===== src/rtl/ps2_host_tx.sv =====
// ps2_host_tx: open-drain PS/2 host-to-device command byte transmitter with device ACK check
module ps2_host_tx #(
  parameter int INHIBIT_CYCLES = 10000,
  parameter int TIMEOUT_CYCLES = 2000000,
  parameter int FILTER_LEN = 4
) (
  input  logic       Clock,
  input  logic       btnCpuReset,
  input  logic [7:0] TxData,
  input  logic       TxStart,
  input  logic       PS2Clk,
  input  logic       PS2Data,
  output logic       PS2ClkDriveLow,
  output logic       PS2DataDriveLow,
  output logic       TxBusy,
  output logic       TxDone,
  output logic       TxError,
  output logic       RxInhibit
);
  localparam int CW = $clog2(INHIBIT_CYCLES + TIMEOUT_CYCLES + 1);
  typedef enum logic [2:0] {IDLE, INHIBIT, REQ, BITS, ACK, WAITIDLE} state_t;
  state_t state, state_n;
  logic [1:0] s1, s2;
  logic [FILTER_LEN-1:0] c_sh, d_sh;
  logic clk_f, dat_f, clk_f_d, fall, active;
  logic [CW-1:0] cnt, cnt_n;
  logic [7:0] data, data_n;
  logic [3:0] idx, idx_n;
  logic par, par_n, ack_ok, ack_ok_n;
  logic clk_low_n, dat_low_n, busy_n, done_n, err_n;
  always_ff @(posedge Clock or negedge btnCpuReset)
    if (!btnCpuReset) begin
      s1 <= '1;
      s2 <= '1;
      c_sh <= '1;
      d_sh <= '1;
      clk_f <= 1'b1;
      dat_f <= 1'b1;
      clk_f_d <= 1'b1;
    end else begin
      s1 <= {PS2Clk, PS2Data};
      s2 <= s1;
      c_sh <= {c_sh[FILTER_LEN-2:0], s2[1]};
      d_sh <= {d_sh[FILTER_LEN-2:0], s2[0]};
      clk_f <= &c_sh ? 1'b1 : ~|c_sh ? 1'b0 : clk_f;
      dat_f <= &d_sh ? 1'b1 : ~|d_sh ? 1'b0 : dat_f;
      clk_f_d <= clk_f;
    end
  assign fall = clk_f_d & ~clk_f;
  assign active = state inside {REQ, BITS, ACK, WAITIDLE};
  assign RxInhibit = TxBusy;
  always_comb begin
    state_n = state;
    cnt_n = (active && fall) ? '0 : cnt + CW'(1);
    data_n = data;
    par_n = par;
    ack_ok_n = ack_ok;
    idx_n = idx;
    clk_low_n = PS2ClkDriveLow;
    dat_low_n = PS2DataDriveLow;
    busy_n = TxBusy;
    done_n = 1'b0;
    err_n = 1'b0;
    case (state)
      IDLE: if (TxStart) begin
        state_n = INHIBIT;
        cnt_n = '0;
        data_n = TxData;
        par_n = ~^TxData;
        idx_n = '0;
        busy_n = 1'b1;
        clk_low_n = 1'b1;
        dat_low_n = 1'b0;
      end
      INHIBIT: begin
        if (cnt == CW'(INHIBIT_CYCLES - 2)) dat_low_n = 1'b1;
        if (cnt == CW'(INHIBIT_CYCLES - 1)) begin
          state_n = REQ;
          cnt_n = '0;
          clk_low_n = 1'b0;
        end
      end
      REQ: if (fall) begin
        state_n = BITS;
        dat_low_n = ~data[0];
        idx_n = 4'd1;
      end
      // idx 1..7 are data bits, 8 is parity, 9 releases the line for the stop bit
      BITS: if (fall) begin
        idx_n = idx + 4'd1;
        dat_low_n = idx == 4'd9 ? 1'b0 : idx == 4'd8 ? ~par : ~data[idx[2:0]];
        state_n = idx == 4'd9 ? ACK : BITS;
      end
      ACK: if (fall) begin
        state_n = WAITIDLE;
        ack_ok_n = ~dat_f;
      end
      WAITIDLE: if (clk_f && dat_f) begin
        state_n = IDLE;
        busy_n = 1'b0;
        done_n = ack_ok;
        err_n = ~ack_ok;
      end
      default: state_n = IDLE;
    endcase
    if (active && cnt == CW'(TIMEOUT_CYCLES - 1)) begin
      state_n = IDLE;
      busy_n = 1'b0;
      clk_low_n = 1'b0;
      dat_low_n = 1'b0;
      done_n = 1'b0;
      err_n = 1'b1;
    end
  end
  always_ff @(posedge Clock or negedge btnCpuReset)
    if (!btnCpuReset) begin
      state <= IDLE;
      cnt <= '0;
      data <= '0;
      idx <= '0;
      par <= 1'b0;
      ack_ok <= 1'b0;
      PS2ClkDriveLow <= 1'b0;
      PS2DataDriveLow <= 1'b0;
      TxBusy <= 1'b0;
      TxDone <= 1'b0;
      TxError <= 1'b0;
    end else begin
      state <= state_n;
      cnt <= cnt_n;
      data <= data_n;
      idx <= idx_n;
      par <= par_n;
      ack_ok <= ack_ok_n;
      PS2ClkDriveLow <= clk_low_n;
      PS2DataDriveLow <= dat_low_n;
      TxBusy <= busy_n;
      TxDone <= done_n;
      TxError <= err_n;
    end
endmodule


===== config.mk =====
export PLATFORM = asap7
export DESIGN_NAME = ps2_host_tx
export DESIGN_NICKNAME = d
export VERILOG_FILES = /design/src/rtl/ps2_host_tx.sv
export SDC_FILE = /design/constraint.sdc
export NUM_CORES = 1
export LEC_CHECK = 0
export ABC_AREA = 1
export BUFFER_PORTS_ARGS = -buffer_cell BUFx4_ASAP7_75t_R
export CORE_UTILIZATION = 65
export CORNER = WC
export DETAILED_ROUTE_END_ITERATION = 16
export PLACE_DENSITY = 0.83
export SYNTH_ARGS = -nofsm -noshare
export SYNTH_HDL_FRONTEND = slang
export SYNTH_SLANG_ARGS = --single-unit
export TNS_END_PERCENT = 1

===== constraint.sdc =====
# times in ps, capacitances in fF
create_clock -name Clock -period 890 [get_ports Clock]
set_input_delay 133.5 -clock Clock [delete_from_list [all_inputs] [get_ports Clock]]
set_output_delay 133.5 -clock Clock [all_outputs]
set_load 1 [all_outputs]

===== asap7_excerpts/config.mk =====
# Some lines of asap7/config.mk
# The design's config.mk overrides what is set with ?=.
export DONT_USE_CELLS          = *x1p*_ASAP7* *xp*_ASAP7*
export DONT_USE_CELLS          += SDF* ICG*
export IO_PLACER_H             ?= M4
export IO_PLACER_V             ?= M5
export PLACE_DENSITY ?= 0.60
export MIN_ROUTING_LAYER       ?= M2
export MIN_CLK_ROUTING_LAYER   ?= M4
export MAX_ROUTING_LAYER       ?= M7

===== asap7_excerpts/tech.lef =====
# Some lines of asap7/lef/asap7_tech_1x_201209.lef
LAYER M1
  TYPE ROUTING ;
  DIRECTION VERTICAL ;
  PITCH 0.036 ;
  WIDTH 0.018 ;
END M1
LAYER M2
  TYPE ROUTING ;
  DIRECTION HORIZONTAL ;
  WIDTH 0.018 ;
  PITCH 0.045 0.036 ;
END M2
LAYER M3
  TYPE ROUTING ;
  DIRECTION VERTICAL ;
  PITCH 0.036 ;
  WIDTH 0.018 ;
END M3
LAYER M4
  TYPE ROUTING ;
  DIRECTION HORIZONTAL ;
  PITCH 0.048 ;
  WIDTH 0.024 ;
END M4
LAYER M5
  TYPE ROUTING ;
  DIRECTION VERTICAL ;
  PITCH 0.048 ;
  WIDTH 0.024 ;
END M5
LAYER M6
  TYPE ROUTING ;
  DIRECTION HORIZONTAL ;
  PITCH 0.064 ;
  WIDTH 0.032 ;
END M6
LAYER M7
  TYPE ROUTING ;
  DIRECTION VERTICAL ;
  PITCH 0.064 ;
  WIDTH 0.032 ;
  TYPE ROUTING ;
  DIRECTION VERTICAL ;
END M7
# Some lines of asap7/lef/asap7sc7p5t_28_R_1x_220121a.lef
SITE asap7sc7p5t
  CLASS CORE ;
  SIZE 0.054 BY 0.270 ;
END asap7sc7p5t

===== asap7_excerpts/setRC.tcl =====
# Some lines of asap7/setRC.tcl
# Resistance in kohm and capacitance in fF, per um of wire. Final timing uses extracted values instead.
set_layer_rc -layer M2 -resistance 4.62311E-02 -capacitance 1.84542E-01
set_layer_rc -layer M3 -resistance 3.63251E-02 -capacitance 1.53955E-01
set_layer_rc -layer M4 -resistance 2.03083E-02 -capacitance 1.89434E-01
set_layer_rc -layer M5 -resistance 1.93005E-02 -capacitance 1.71593E-01
set_layer_rc -layer M6 -resistance 1.18619E-02 -capacitance 1.76146E-01
set_layer_rc -layer M7 -resistance 1.25311E-02 -capacitance 1.47030E-01
set_wire_rc -signal -resistance 3.23151E-02 -capacitance 1.73323E-01
set_wire_rc -clock -resistance 5.13971E-02 -capacitance 1.44549E-01

===== asap7_excerpts/cells.lib =====
/* An excerpt, not the whole library; the values are those that the flow read. It holds, for a
   selection of cell families, the type with the most total area after synthesis of the first run.
   It also covers part of the worst setup path after synthesis of the first run. Some of that path's
   arcs have their delay table, with only the index points near the path's slews and loads. Of an
   arc's conditions, only those that set its delay on the path are kept. All files have the units
   and conditions of the first. Other cells, attributes and tables are omitted. */
/* asap7/lib/NLDM/asap7sc7p5t_INVBUF_RVT_SS_nldm_220122.lib.gz */
library (asap7sc7p5t_INVBUF_RVT_SS_nldm_211120) {
  delay_model : table_lookup;
  capacitive_load_unit (1,ff);
  leakage_power_unit : "1pW";
  time_unit : "1ps";
  voltage_unit : "1V";
  input_threshold_pct_fall : 50;
  input_threshold_pct_rise : 50;
  nom_temperature : 100;
  nom_voltage : 0.63;
  output_threshold_pct_fall : 50;
  output_threshold_pct_rise : 50;
  slew_lower_threshold_pct_fall : 10;
  slew_lower_threshold_pct_rise : 10;
  slew_upper_threshold_pct_fall : 90;
  slew_upper_threshold_pct_rise : 90;
  operating_conditions (PVT_0P63V_100C) {
    process : 1;
    temperature : 100;
    voltage : 0.63;
  }
  lu_table_template (delay_template_7x7_x1) {
    variable_1 : input_net_transition;
    variable_2 : total_output_net_capacitance;
  }
  cell (BUFx3_ASAP7_75t_R) {
    area : 0.08748;
    pin (Y) {
      direction : output;
      function : "A";
      timing () {
        related_pin : "A";
        timing_sense : positive_unate;
        timing_type : combinational;
        cell_rise (delay_template_7x7_x1) {
          index_1 ("10, 20");
          index_2 ("1.44, 2.88");
          values ( \
            "23.3848, 27.1437", \
            "27.1431, 30.8771" \
          );
        }
      }
    }
    pin (A) {
      direction : input;
      capacitance : 0.587707;
    }
  }
  cell (INVx1_ASAP7_75t_R) {
    area : 0.04374;
    leakage_power () {
      value : 707.158;
    }
    pin (Y) {
      direction : output;
      function : "!A";
      timing () {
        related_pin : "A";
        timing_sense : negative_unate;
        timing_type : combinational;
        cell_rise (delay_template_7x7_x1) {
          index_1 ("20, 40, 80, 160");
          index_2 ("1.44, 2.88");
          values ( \
            "20.0288, 29.3156", \
            "26.8262, 36.9058", \
            "36.0015, 49.924", \
            "47.861, 67.3146" \
          );
        }
      }
    }
    pin (A) {
      direction : input;
      capacitance : 0.578766;
    }
  }
}
/* asap7/lib/NLDM/asap7sc7p5t_OA_RVT_SS_nldm_211120.lib.gz */
library (asap7sc7p5t_OA_RVT_SS_nldm_211120) {
  lu_table_template (delay_template_7x7_x1) {
    variable_1 : input_net_transition;
    variable_2 : total_output_net_capacitance;
  }
  cell (OA211x2_ASAP7_75t_R) {
    area : 0.11664;
    pin (Y) {
      direction : output;
      function : "(A1 * B * C) + (A2 * B * C)";
      timing () {
        related_pin : "B";
        timing_sense : positive_unate;
        timing_type : combinational;
        when : "(A1 * !A2 * C)";
        cell_rise (delay_template_7x7_x1) {
          index_1 ("20, 40");
          index_2 ("1.44, 2.88, 5.76");
          values ( \
            "42.9015, 49.4173, 60.3467", \
            "48.0849, 54.5806, 65.5004" \
          );
        }
      }
    }
    pin (A1) {
      direction : input;
      capacitance : 0.452518;
    }
    pin (A2) {
      direction : input;
      capacitance : 0.481403;
    }
    pin (B) {
      direction : input;
      capacitance : 0.364942;
    }
    pin (C) {
      direction : input;
      capacitance : 0.375156;
    }
  }
}
/* asap7/lib/NLDM/asap7sc7p5t_SEQ_RVT_SS_nldm_220123.lib */
library (asap7sc7p5t_SEQ_RVT_SS_nldm_220123) {
  lu_table_template (delay_template_7x7) {
    variable_1 : input_net_transition;
    variable_2 : total_output_net_capacitance;
  }
  cell (DFFASRHQNx1_ASAP7_75t_R) {
    area : 0.37908;
    leakage_power () {
      value : 4004.39;
    }
    pin (QN) {
      direction : output;
      function : "IQN";
      timing () {
        related_pin : "CLK";
        timing_sense : non_unate;
        timing_type : rising_edge;
        cell_fall (delay_template_7x7) {
          index_1 ("5, 10");
          index_2 ("2.88, 5.76");
          values ( \
            "103.894, 124.444", \
            "105.75, 126.286" \
          );
        }
      }
    }
    pin (CLK) {
      direction : input;
      capacitance : 0.433982;
    }
    pin (D) {
      direction : input;
      capacitance : 0.527811;
    }
    pin (RESETN) {
      direction : input;
      capacitance : 0.704025;
    }
    pin (SETN) {
      direction : input;
      capacitance : 1.02641;
    }
    ff (IQN,IQNN) {
      clear : "!SETN";
      clocked_on : "CLK";
      next_state : "!D";
      preset : "!RESETN";
    }
  }
}
/* asap7/lib/NLDM/asap7sc7p5t_SIMPLE_RVT_SS_nldm_211120.lib.gz */
library (asap7sc7p5t_SIMPLE_RVT_SS_nldm_211120) {
  lu_table_template (delay_template_7x7_x1) {
    variable_1 : input_net_transition;
    variable_2 : total_output_net_capacitance;
  }
  cell (NAND2x1_ASAP7_75t_R) {
    area : 0.08748;
    leakage_power () {
      value : 1019.9;
    }
    pin (Y) {
      direction : output;
      function : "(!A) + (!B)";
      timing () {
        related_pin : "B";
        timing_sense : negative_unate;
        timing_type : combinational;
        cell_rise (delay_template_7x7_x1) {
          index_1 ("20, 40");
          index_2 ("0.72, 1.44, 2.88");
          values ( \
            "17.548, 22.3197, 31.8669", \
            "23.1055, 29.3877, 39.2225" \
          );
        }
      }
    }
    pin (A) {
      direction : input;
      capacitance : 0.924899;
    }
    pin (B) {
      direction : input;
      capacitance : 0.924444;
    }
  }
  cell (NAND2x2_ASAP7_75t_R) {
    area : 0.1458;
    pin (Y) {
      direction : output;
      function : "(!A) + (!B)";
      timing () {
        related_pin : "B";
        timing_sense : negative_unate;
        timing_type : combinational;
        cell_rise (delay_template_7x7_x1) {
          index_1 ("40, 80");
          index_2 ("1.44, 2.88");
          values ( \
            "23.2688, 29.5775", \
            "31.0298, 39.5017" \
          );
        }
      }
    }
    pin (A) {
      direction : input;
      capacitance : 1.79122;
    }
    pin (B) {
      direction : input;
      capacitance : 1.91095;
    }
  }
  cell (NOR2x1_ASAP7_75t_R) {
    area : 0.08748;
    leakage_power () {
      value : 1352.53;
    }
    pin (Y) {
      direction : output;
      function : "(!A * !B)";
      timing () {
        related_pin : "B";
        timing_sense : negative_unate;
        timing_type : combinational;
        cell_fall (delay_template_7x7_x1) {
          index_1 ("10, 20, 40, 80");
          index_2 ("0.72, 1.44, 2.88, 5.76");
          values ( \
            "11.8605, 15.5936, 22.746, 36.7519", \
            "15.4593, 19.281, 26.4083, 40.5106", \
            "20.5977, 25.8017, 33.9297, 48.0459", \
            "27.8939, 35.2207, 46.3748, 63.4005" \
          );
        }
      }
    }
    pin (A) {
      direction : input;
      capacitance : 0.940205;
    }
    pin (B) {
      direction : input;
      capacitance : 0.955654;
    }
  }
  cell (XOR2x2_ASAP7_75t_R) {
    area : 0.16038;
    leakage_power () {
      value : 3291.53;
    }
    pin (Y) {
      direction : output;
      function : "(A * !B) + (!A * B)";
    }
    pin (A) {
      direction : input;
      capacitance : 0.847255;
    }
    pin (B) {
      direction : input;
      capacitance : 0.901156;
    }
  }
}

# After elaboration in Yosys (flattened, before gate mapping)
# Cells that the tools add are included.
totals:
  reg_bits: 58
op_classes:
  n_eq_ne: 22
  muxes: 44
  order_cmp: 1
  add_sub_neg: 2
  n_bitwise: 7
  n_reduce_logical: 21
ops:
  columns: ["op", "n"]
  rows:
  - ["$mux 21", 3]
  - ["$eq 21x14->1 const B", 2]
  - ["$pmux 21 s2", 1]
  - ["$mux 3", 8]
  - ["$mux 1", 23]
  - ["$add 21x1->21 const B", 1]
  - ["$eq 21x21->1 const B", 1]
  - ["$pmux 3 s6", 1]
  - ["$mux 4", 3]
  - ["$pmux 4 s3", 1]
  - ["$reduce_and 4->1", 3]
  - ["$ne 2x2->1 const B", 5]
  - ["$ne 3x2->1 const B", 3]
  - ["$ne 3x3->1 const B", 3]
  - ["$reduce_bool 3->1", 3]
  - ["$eq 4x4->1 const B", 2]
  - ["$reduce_or 4->1", 2]
  - ["$reduce_xnor 8->1", 1]
  - ["$eq 3x2->1 const B", 2]
  - ["$eq 3x3->1 const B", 2]
  - ["$not 1->1", 6]
  - ["$reduce_and 3->1", 2]
  - ["$reduce_and 6->1", 1]
  - ["$reduce_and 5->1", 1]
  - ["other kinds (13)", 17]

# Longest topological paths before layout
# Gate-level depths: netlist of the first run.
depth:
  word_depth: 8
  ltp_mapped: 10
  depth_no_buf: 9

# Worst setup path after synthesis of the first run
# Ideal clock, no wire load.
synth_timing:
  kind: "reg2reg"
  start: "register cnt[9]"
  end: "register TxBusy (netlist: RxInhibit)"
  slack_ps: 468.1
  period_less_slack_ps: 421.9
  stages_incl_launch_ff: 10
  required_time_ps: 857.0
  t_arrival_ps: 388.9
  n_path_buf: 1
  path_cell_list: "DFFASRHQNx1 -> INVx1 -> NOR2x1 -> NAND2x1 -> NOR2x1 -> NAND2x1 -> NOR2x1 -> NAND2x2 -> OA211x2 -> BUFx3"
synth_via:
  elab_chain_len: 4
  elab_cells_between_ends: 7
  classes_between: "eq/ne: 3; mux: 1; reduce/logical: 3"
synth_rtl:
  columns: ["element", "line_no", "text"]
  rows:
  - ["start: declaration", "26", "logic [CW-1:0] cnt, cnt_n;"]
  - ["start signal: assignment", "130", "cnt <= cnt_n;"]
  - ["$eq 21x21->1 (*)", "106", "if (active && cnt == CW'(TIMEOUT_CYCLES - 1)) begin"]
  - ["$logic_and 1x1->1 (*)", "106", null]
  - ["$ne 3x1->1 (no line), or another cell as far along", null, null]
  - ["$reduce_and 3->1 (no line)", null, null]
  - ["end signal: assignment", "137", "TxBusy <= busy_n;"]
  - ["end: declaration", "15", "output logic TxBusy,"]
# Mark *: on every way between the ends. The rest lies on a longest branch, timed or not.
# A chain may end at the register's enable or synchronous reset.

# Final worst setup path of the first run
layout_timing:
  start: "register cnt[19]"
  end: "register cnt[20]"
layout_via:
  elab_chain_len: 4
  elab_cells_between_ends: 6
  classes_between: "add/sub: 1; eq/ne: 1; mux: 4"
layout_rtl:
  columns: ["element", "line_no", "text"]
  rows:
  - ["$add 21x1->21", "54", "cnt_n = (active && fall) ? '0 : cnt + CW'(1);"]
  - ["$mux 21", "54", null]
  - ["$mux 21 (on tied branches)", "77, 65", null]
  - ["$pmux 21 s2 (*)", "64", "case (state)"]
  - ["named net cnt_n[20]", "26", null]
# Mark *: on every way through the listed nets, which the timed path passes. The rest lies on a longest branch.

# Use of the excerpt's cells after synthesis of the first run
synth_cell_usage:
  columns: ["lib_cell", "n", "total_area_um2"]
  rows:
  - ["DFFASRHQNx1", 58, 21.987]
  - ["NOR2x1", 54, 4.724]
  - ["XOR2x2", 21, 3.368]
  - ["NAND2x1", 35, 3.062]
  - ["INVx1", 56, 2.449]
  - ["NAND2x2", 8, 1.166]
  - ["BUFx3", 2, 0.175]
  - ["OA211x2", 1, 0.117]
  - ["other types (30)", 162, 18.954]
  - ["total", 397, 56.002]

# Cell delays on the worst setup path before layout of the first run
# Ideal clock, no wire load.
synth_path_start:
  kind: "reg2reg"
  launch_clock_arrival_ps: 0.0
synth_path_arcs:
  columns: ["lib_cell", "pins", "edges", "in_slew_ps", "load_cap_fF", "arc_delay_ps", "out_arrival_ps"]
  rows:
  - ["DFFASRHQNx1", "CLK->QN", "rise->fall", 0.0, 4.28, 112.1, 112.1]
  - ["INVx1", "A->Y", "fall->rise", 73.2, 2.37, 43.0, 155.1]
  - ["NOR2x1", "B->Y", "rise->fall", 52.2, 0.92, 24.5, 179.6]
  - ["NAND2x1", "B->Y", "fall->rise", 23.3, 0.96, 20.1, 199.7]
  - ["NOR2x1", "B->Y", "rise->fall", 30.8, 0.92, 19.5, 219.2]
  - ["NAND2x1", "B->Y", "fall->rise", 22.0, 2.70, 31.4, 250.6]
  - ["NOR2x1", "B->Y", "rise->fall", 50.3, 3.52, 40.5, 291.1]
  - ["NAND2x2", "B->Y", "fall->rise", 55.1, 2.42, 31.0, 322.1]
  - ["OA211x2", "B->Y", "rise->rise", 34.7, 0.59, 42.9, 365.0]
  - ["BUFx3", "A->Y", "rise->rise", 17.8, 0.53, 23.9, 388.9]
synth_path_end:
  t_arrival_ps: 388.9
  required_time_ps: 857.0
  slack_ps: 468.1

==> results.yml, run 1 <==
synthesis:
  synth_compound_area_share_pct: 11.53
  synth_seq_cells: 58
  synth_comb_area_leader: "simple AND/OR/NAND/NOR gates"
  synth_fa_ha_area_share_pct: 0
  synth_area_um2: 56.00
  synth_top_area_cell: "DFFASRHQNx1"
  synthCells: 397
  yosysTopAreaCellShare_pct: 39.26
  synth_xor_area_share_pct: 6.873
  synth_area_leaders: "DFFASRHQNx1 39%, NOR2x1 8.4%, XOR2x2 6.0%"
  ys_seq_area_share_pct: 39.26
  synth_top_flop_cell: "DFFASRHQNx1"
  ys_async_sr_fraction_pct: 100.0
  syn_avg_cell_area_um2: 0.1411
  yosys_warnings: 1
  synth_cell_type_count: 38
  synth-simple-area-share_pct: 33.12
sta:
  worst_pin_slew_ps: 260.9
  slew_headroom_pct: 18.46
  setup_slack_ps: 350.1
  min_period_ps: 539.9
  rsz0062_at_grt: "no"
  post-route-period-util_pct: 60.67
  setup_tns_ps: 0
  timing.fmax_mhz: 1852
  fin_skew_ps: 8.985
  drv_slew: 0
  final_hold_viol_count: 0
  setup_viol: 0
worst_setup_path:
  crit_required_ps: 953
  critPathTopFamily: "flip-flops"
  cp.buffers_inverters: 1
  worstPathArrival_ps: 603
  critPathKind: "reg2reg"
  start_kind: "flop"
  path_max_fanout: 17
  cpPeakStageDelay_ps: 156
  crit_chain: "NAND2x2 > NOR2x2 > NAND3x2 > NOR2x1 > AOI21x1 > OAI22x1 > BUFx5 > AOI21x1"
  cp_slowest_cell: "DFFASRHQNx1"
  crit_top_cell: "AOI21x1"
  cp-end-kind: "flop"
cts:
  cts_buffers: 9
  ctsHoldBuffers: 0
  clkSinkCount: 58
  insertion_delay_ps: 96
  post-cts-setup-buffers: 0
  h-tree-depth: 3
  cts_tree: "done"
  clockBufferDepth: 2
  clkSlewWorstSetupHoldPaths_ps: 52
  root_buffer: "BUFx2"
  post_cts_resized: 0
drt:
  drc: 0
  post_drt_via_cell_ratio: 6.186
  vias: 3353
  routedWlPerCell_um: 1.522
  drtPass1Iterations: 3
  finalWirelength_um: 825
  drtIter0Drc: 83
  drtAntennaViolNets: 0
grt:
  grt_max_degree: 59
  grt.total_usage_pct: 8.940
  overflow: 0
  first_global_vias: 3136
  grt_pass1_wl_um: 1438
flow_run:
  maxCapViolCount: 0
placement:
  gp_congestion: 0.5584
  place_inst: 526
  io_buffers: 18
  post-place-ws_ps: 351.6
  dp_hpwl_um: 637.7
floorplanning:
  die_h_um: 11.28
  num_rows: 34
  dieArea_um2: 127.3
  initial_core_util_pct: 66.07
  die_w_um: 11.28
  core_area_um2: 84.77
  pin_count: 19
layout:
  utilization_pct: 72.91
  num_antenna_cells: 0
  drive_gt1_share_pct: 24.47
  finish.net_count: 482
  areaGrowthSynthToFinish_pct: 10.36
  layoutNonFillerInstCount: 542
pwr:
  powerDensity_nw_per_um2: 3489
  peakVddDrop_v: 0.001470
  power.leakage_nw: 610.3
worst_hold_path:
  hp-class: "in2reg"
outcome:
  status: "complete, no violations"
[sequential cells by signal, indices dropped and copies added, names as in the netlist]
signal / count
cnt: 21
data: 8
c_sh: 4
d_sh: 4
idx: 4
state: 3
s1: 2
s2: 2
PS2ClkDriveLow: 1
PS2DataDriveLow: 1
RxInhibit: 1
TxDone: 1
TxError: 1
ack_ok: 1
clk_f: 1
clk_f_d: 1
dat_f: 1
par: 1
[routing by layer]
layer	vias up	routed length, um	GRT usage (%)
M2	1850	294	20.10
M3	167	436	18.46
M7	-	0	0
M1	1315	-	-
M4	21	73	2.196
M6	0	0	0
M5	0	20	2.949
[cells in the final DEF, fill, tap and decap left out, drive strengths merged, types with 6 or more instances in the layout]
cell type,instances
AND2,11
AND3,15
AND4,6
AO21,22
AOI21,12
BUF,30
DFFASRHQN,58
INV,69
NAND2,43
NAND3,11
NOR2,77
OAI21,20
OR3,7
TIEHI,58
XOR2,21
[area by class of cell]
class | instances | area, um2
multi-input combinational | 259 | 28.85
fill | 438 | 22.96
sequential | 58 | 21.99
inverter | 64 | 3.018
tie | 58 | 2.537
tap | 68 | 1.983
timing repair buffer | 19 | 1.954
clock buffer | 11 | 1.035
clock inverter | 5 | 0.4374
[per-stage QoR]
stage               area [um2]  hold slack [ps]  total power [mW]
floorplan                58.50            67.23            0.1694
global placement         60.33            67.33            0.1744
detailed placement       60.33            67.66            0.1764
CTS                      61.80            37.73            0.2165
global route             61.80            28.03            0.2246
finish                   61.80            40.10            0.2157
[Yosys cell counts, drive strengths merged (11+ instances only)]
library cell,n
AND2,11
AND3,15
AO21,22
AOI21,12
BUF,15
DFFASRHQN,58
INV,64
NAND2,43
NAND3,11
NOR2,77
OAI21,20
XOR2,21
[where the power goes]
group / switching [mW] / internal [mW]
Combinational: 0.0603 / 0.0405
Clock: 0.0237 / 0.0169
Sequential: 0.0114 / 0.0622
Total: 0.0954 / 0.120
[cells by family (layout without fill, tap and decap cells)]
family,count (synthesis),in the layout
and+or+nand+nor,175,175
buffers and inverters,79,99
AOI/OAI and AO/OA,60,60
DFF,58,58
xor gates and xnor gates,24,24
other,1,58
[worst paths after layout]
path	start	to	slack, ps	cells past startpoint
worst min-delay path	PS2Data	s1[0]	40	1
worst min register to register	s2[0]	d_sh[0]	66	1
max in group asynchronous	btnCpuReset	c_sh[3]	695	1
min in group asynchronous	btnCpuReset	data[7]	75	1
worst max register to register	cnt[19]	cnt[20]	350	8
worst max-delay path	cnt[19]	cnt[20]	350	8
(Power assumes the default switching activity.)
==> inputs of run 2 (changes only) <==
--- a/config.mk
+++ b/config.mk
@@ -7,10 +7,10 @@
 export LEC_CHECK = 0
 export ABC_AREA = 1
 export BUFFER_PORTS_ARGS = -buffer_cell BUFx4_ASAP7_75t_R
-export CORE_UTILIZATION = 65
+export CORE_UTILIZATION = 62
 export CORNER = WC
 export DETAILED_ROUTE_END_ITERATION = 16
-export PLACE_DENSITY = 0.83
+export PLACE_DENSITY = 0.79
 export SYNTH_ARGS = -nofsm -noshare
 export SYNTH_HDL_FRONTEND = slang
 export SYNTH_SLANG_ARGS = --single-unit
==> constraint.sdc (replaced) <==
# times in ps, capacitances in fF
create_clock -name Clock -period 500 [get_ports Clock]
set_input_delay 75 -clock Clock [delete_from_list [all_inputs] [get_ports Clock]]
set_output_delay 75 -clock Clock [all_outputs]
set_load 1 [all_outputs]
==> results.yml, run 2 (same netlist as run 1, synthesis figures left out) <==
drt:
  routedWlPerCell_um: 1.543
  drtPass1Iterations: 4
  drc: 0
  drtIter0Drc: 111
  drtAntennaViolNets: 0
  vias: 3397
  finalWirelength_um: 858
  post_drt_via_cell_ratio: 6.110
cts:
  clockBufferDepth: 2
  root_buffer: "BUFx2"
  post-cts-setup-buffers: 0
  clkSlewWorstSetupHoldPaths_ps: 52
  post_cts_resized: 0
  insertion_delay_ps: 95
  ctsHoldBuffers: 2
  cts_tree: "done"
  h-tree-depth: 3
  clkSinkCount: 58
  cts_buffers: 9
placement:
  dp_hpwl_um: 665.8
  gp_congestion: 0.5591
  io_buffers: 18
  place_inst: 537
pwr:
  clkPwrFrac_pct: 19.2
  intPower_mw: 0.2203
  peakVddDrop_v: 0.002895
  powerDensity_nw_per_um2: 6190
  seqPwrFrac_pct: 33.5
  power_frac_comb_pct: 47.3
  power.leakage_nw: 631.4
  sw_frac_of_total_pct: 43.26
  p_sw_mw: 0.1685
  total_power_mw: 0.3895
worst_setup_path:
  critPathLaunch: "cnt[8]"
  cp-end-kind: "flop"
  critPathTopFamily: "flip-flops"
  crit_chain: "NOR2x2 > INVx4 > NOR2x2 > NAND2x2 > NOR2x1 > AOI21x1 > OAI22x1 > BUFx2 > NOR2x2"
  path_max_fanout: 7
  cp_slowest_cell: "DFFASRHQNx1"
  worstPathArrival_ps: 521
  critPathKind: "reg2reg"
  crit_required_ps: 562
  reg2reg_from: "cnt[8]"
  cp.buffers_inverters: 2
  start_kind: "flop"
  crit_top_cell: "NOR2x2"
  cpPeakStageDelay_ps: 143
layout:
  layoutNonFillerInstCount: 556
  top_regs: "cnt x21, data x8"
  areaGrowthSynthToFinish_pct: 12.34
  finish.net_count: 496
  drive_gt1_share_pct: 26.64
  regMostFlops: "cnt"
  mostFrequentLayoutCells: "58 x DFFASRHQNx1, 58 x TIEHIx1, 56 x INVx1"
  largest_reg_flops: 21
  num_antenna_cells: 0
sta:
  worst_pin_slew_ps: 223.1
  fin_skew_ps: 10.97
  final_hold_viol_count: 0
  slew_headroom_pct: 30.29
  timing.fmax_mhz: 2179
  hold_ws_ps: 11.36
  drv_slew: 0
  setup_viol: 0
  rsz0062_at_grt: "no"
  min_period_ps: 459.0
  post-route-period-util_pct: 91.79
  setup_tns_ps: 0
floorplanning:
  dieArea_um2: 132.3
  die_w_um: 11.50
  initial_core_util_pct: 64.55
  core_area_um2: 86.75
  pin_count: 19
  num_rows: 34
  die_h_um: 11.50
grt:
  overflow: 0
  grt.total_usage_pct: 8.514
  grt_pass1_wl_um: 1483
  first_global_vias: 3261
  grt_max_degree: 59
outcome:
  status: "complete, no violations"
worst_hold_path:
  hp-class: "in2reg"
  holdCritStartpoint: "PS2Data"
flow_run:
  maxCapViolCount: 0
## run 2: power groups by stage
stage               clock [mW]  combinational (mW)  sequential [mW]
finish                  0.0749               0.184            0.130
global route            0.0799               0.194            0.133
CTS                     0.0759               0.184            0.131
detailed placement           0               0.183            0.133
global placement             0               0.181            0.133
floorplan                    0               0.172            0.129
## run 2: path summary, 6_finish.rpt
check | end | slack, ps | depth (start not counted)
worst max-delay path | cnt[5] | 41 | 9
worst min-delay path | s1[0] | 11 | 2
worst max register to register | cnt[5] | 41 | 9
worst min register to register | c_sh[0] | 66 | 1
max in group asynchronous | d_sh[3] | 368 | 1
min in group asynchronous | cnt[2] | 15 | 1
## run 2: layout make-up
cell class / instances / area (um2)
clock buffer: 13 / 1.283
clock inverter: 3 / 0.2479
fill: 454 / 23.84
inverter: 64 / 3.018
multi-input combinational: 259 / 28.85
sequential: 58 / 21.99
tap: 68 / 1.983
tie: 58 / 2.537
timing repair buffer: 33 / 3.003
## run 2: per-layer routing
layer | vias to the layer above | track usage, % | wire length, um
M1 | 1343 | - | -
M2 | 1863 | 19.06 | 313
M3 | 168 | 17.92 | 458
M4 | 23 | 1.883 | 64
M5 | 0 | 2.720 | 22
M6 | 0 | 0 | 0
M7 | - | 0 | 0
## run 2: worst reg2reg max path: cells and delay by family, from the launching register on
family	cells	stage delay [ps]
buffers and inverters	2	86
AOI/OAI and AO/OA	2	65
and+or+nand+nor	5	131
DFF	1	143
## run 2: metrics by stage
stage / setup WS [ps] / cell area (um2) / util, %
after floorplan: 78.11 / 58.50 / -
after detailed placement: 52.76 / 61.16 / 70.50
after CTS: 40.19 / 62.84 / 72.44
after global placement: 62.52 / 61.16 / 70.50
after global routing: 23.47 / 62.91 / 72.52
final: 41.04 / 62.91 / 72.52
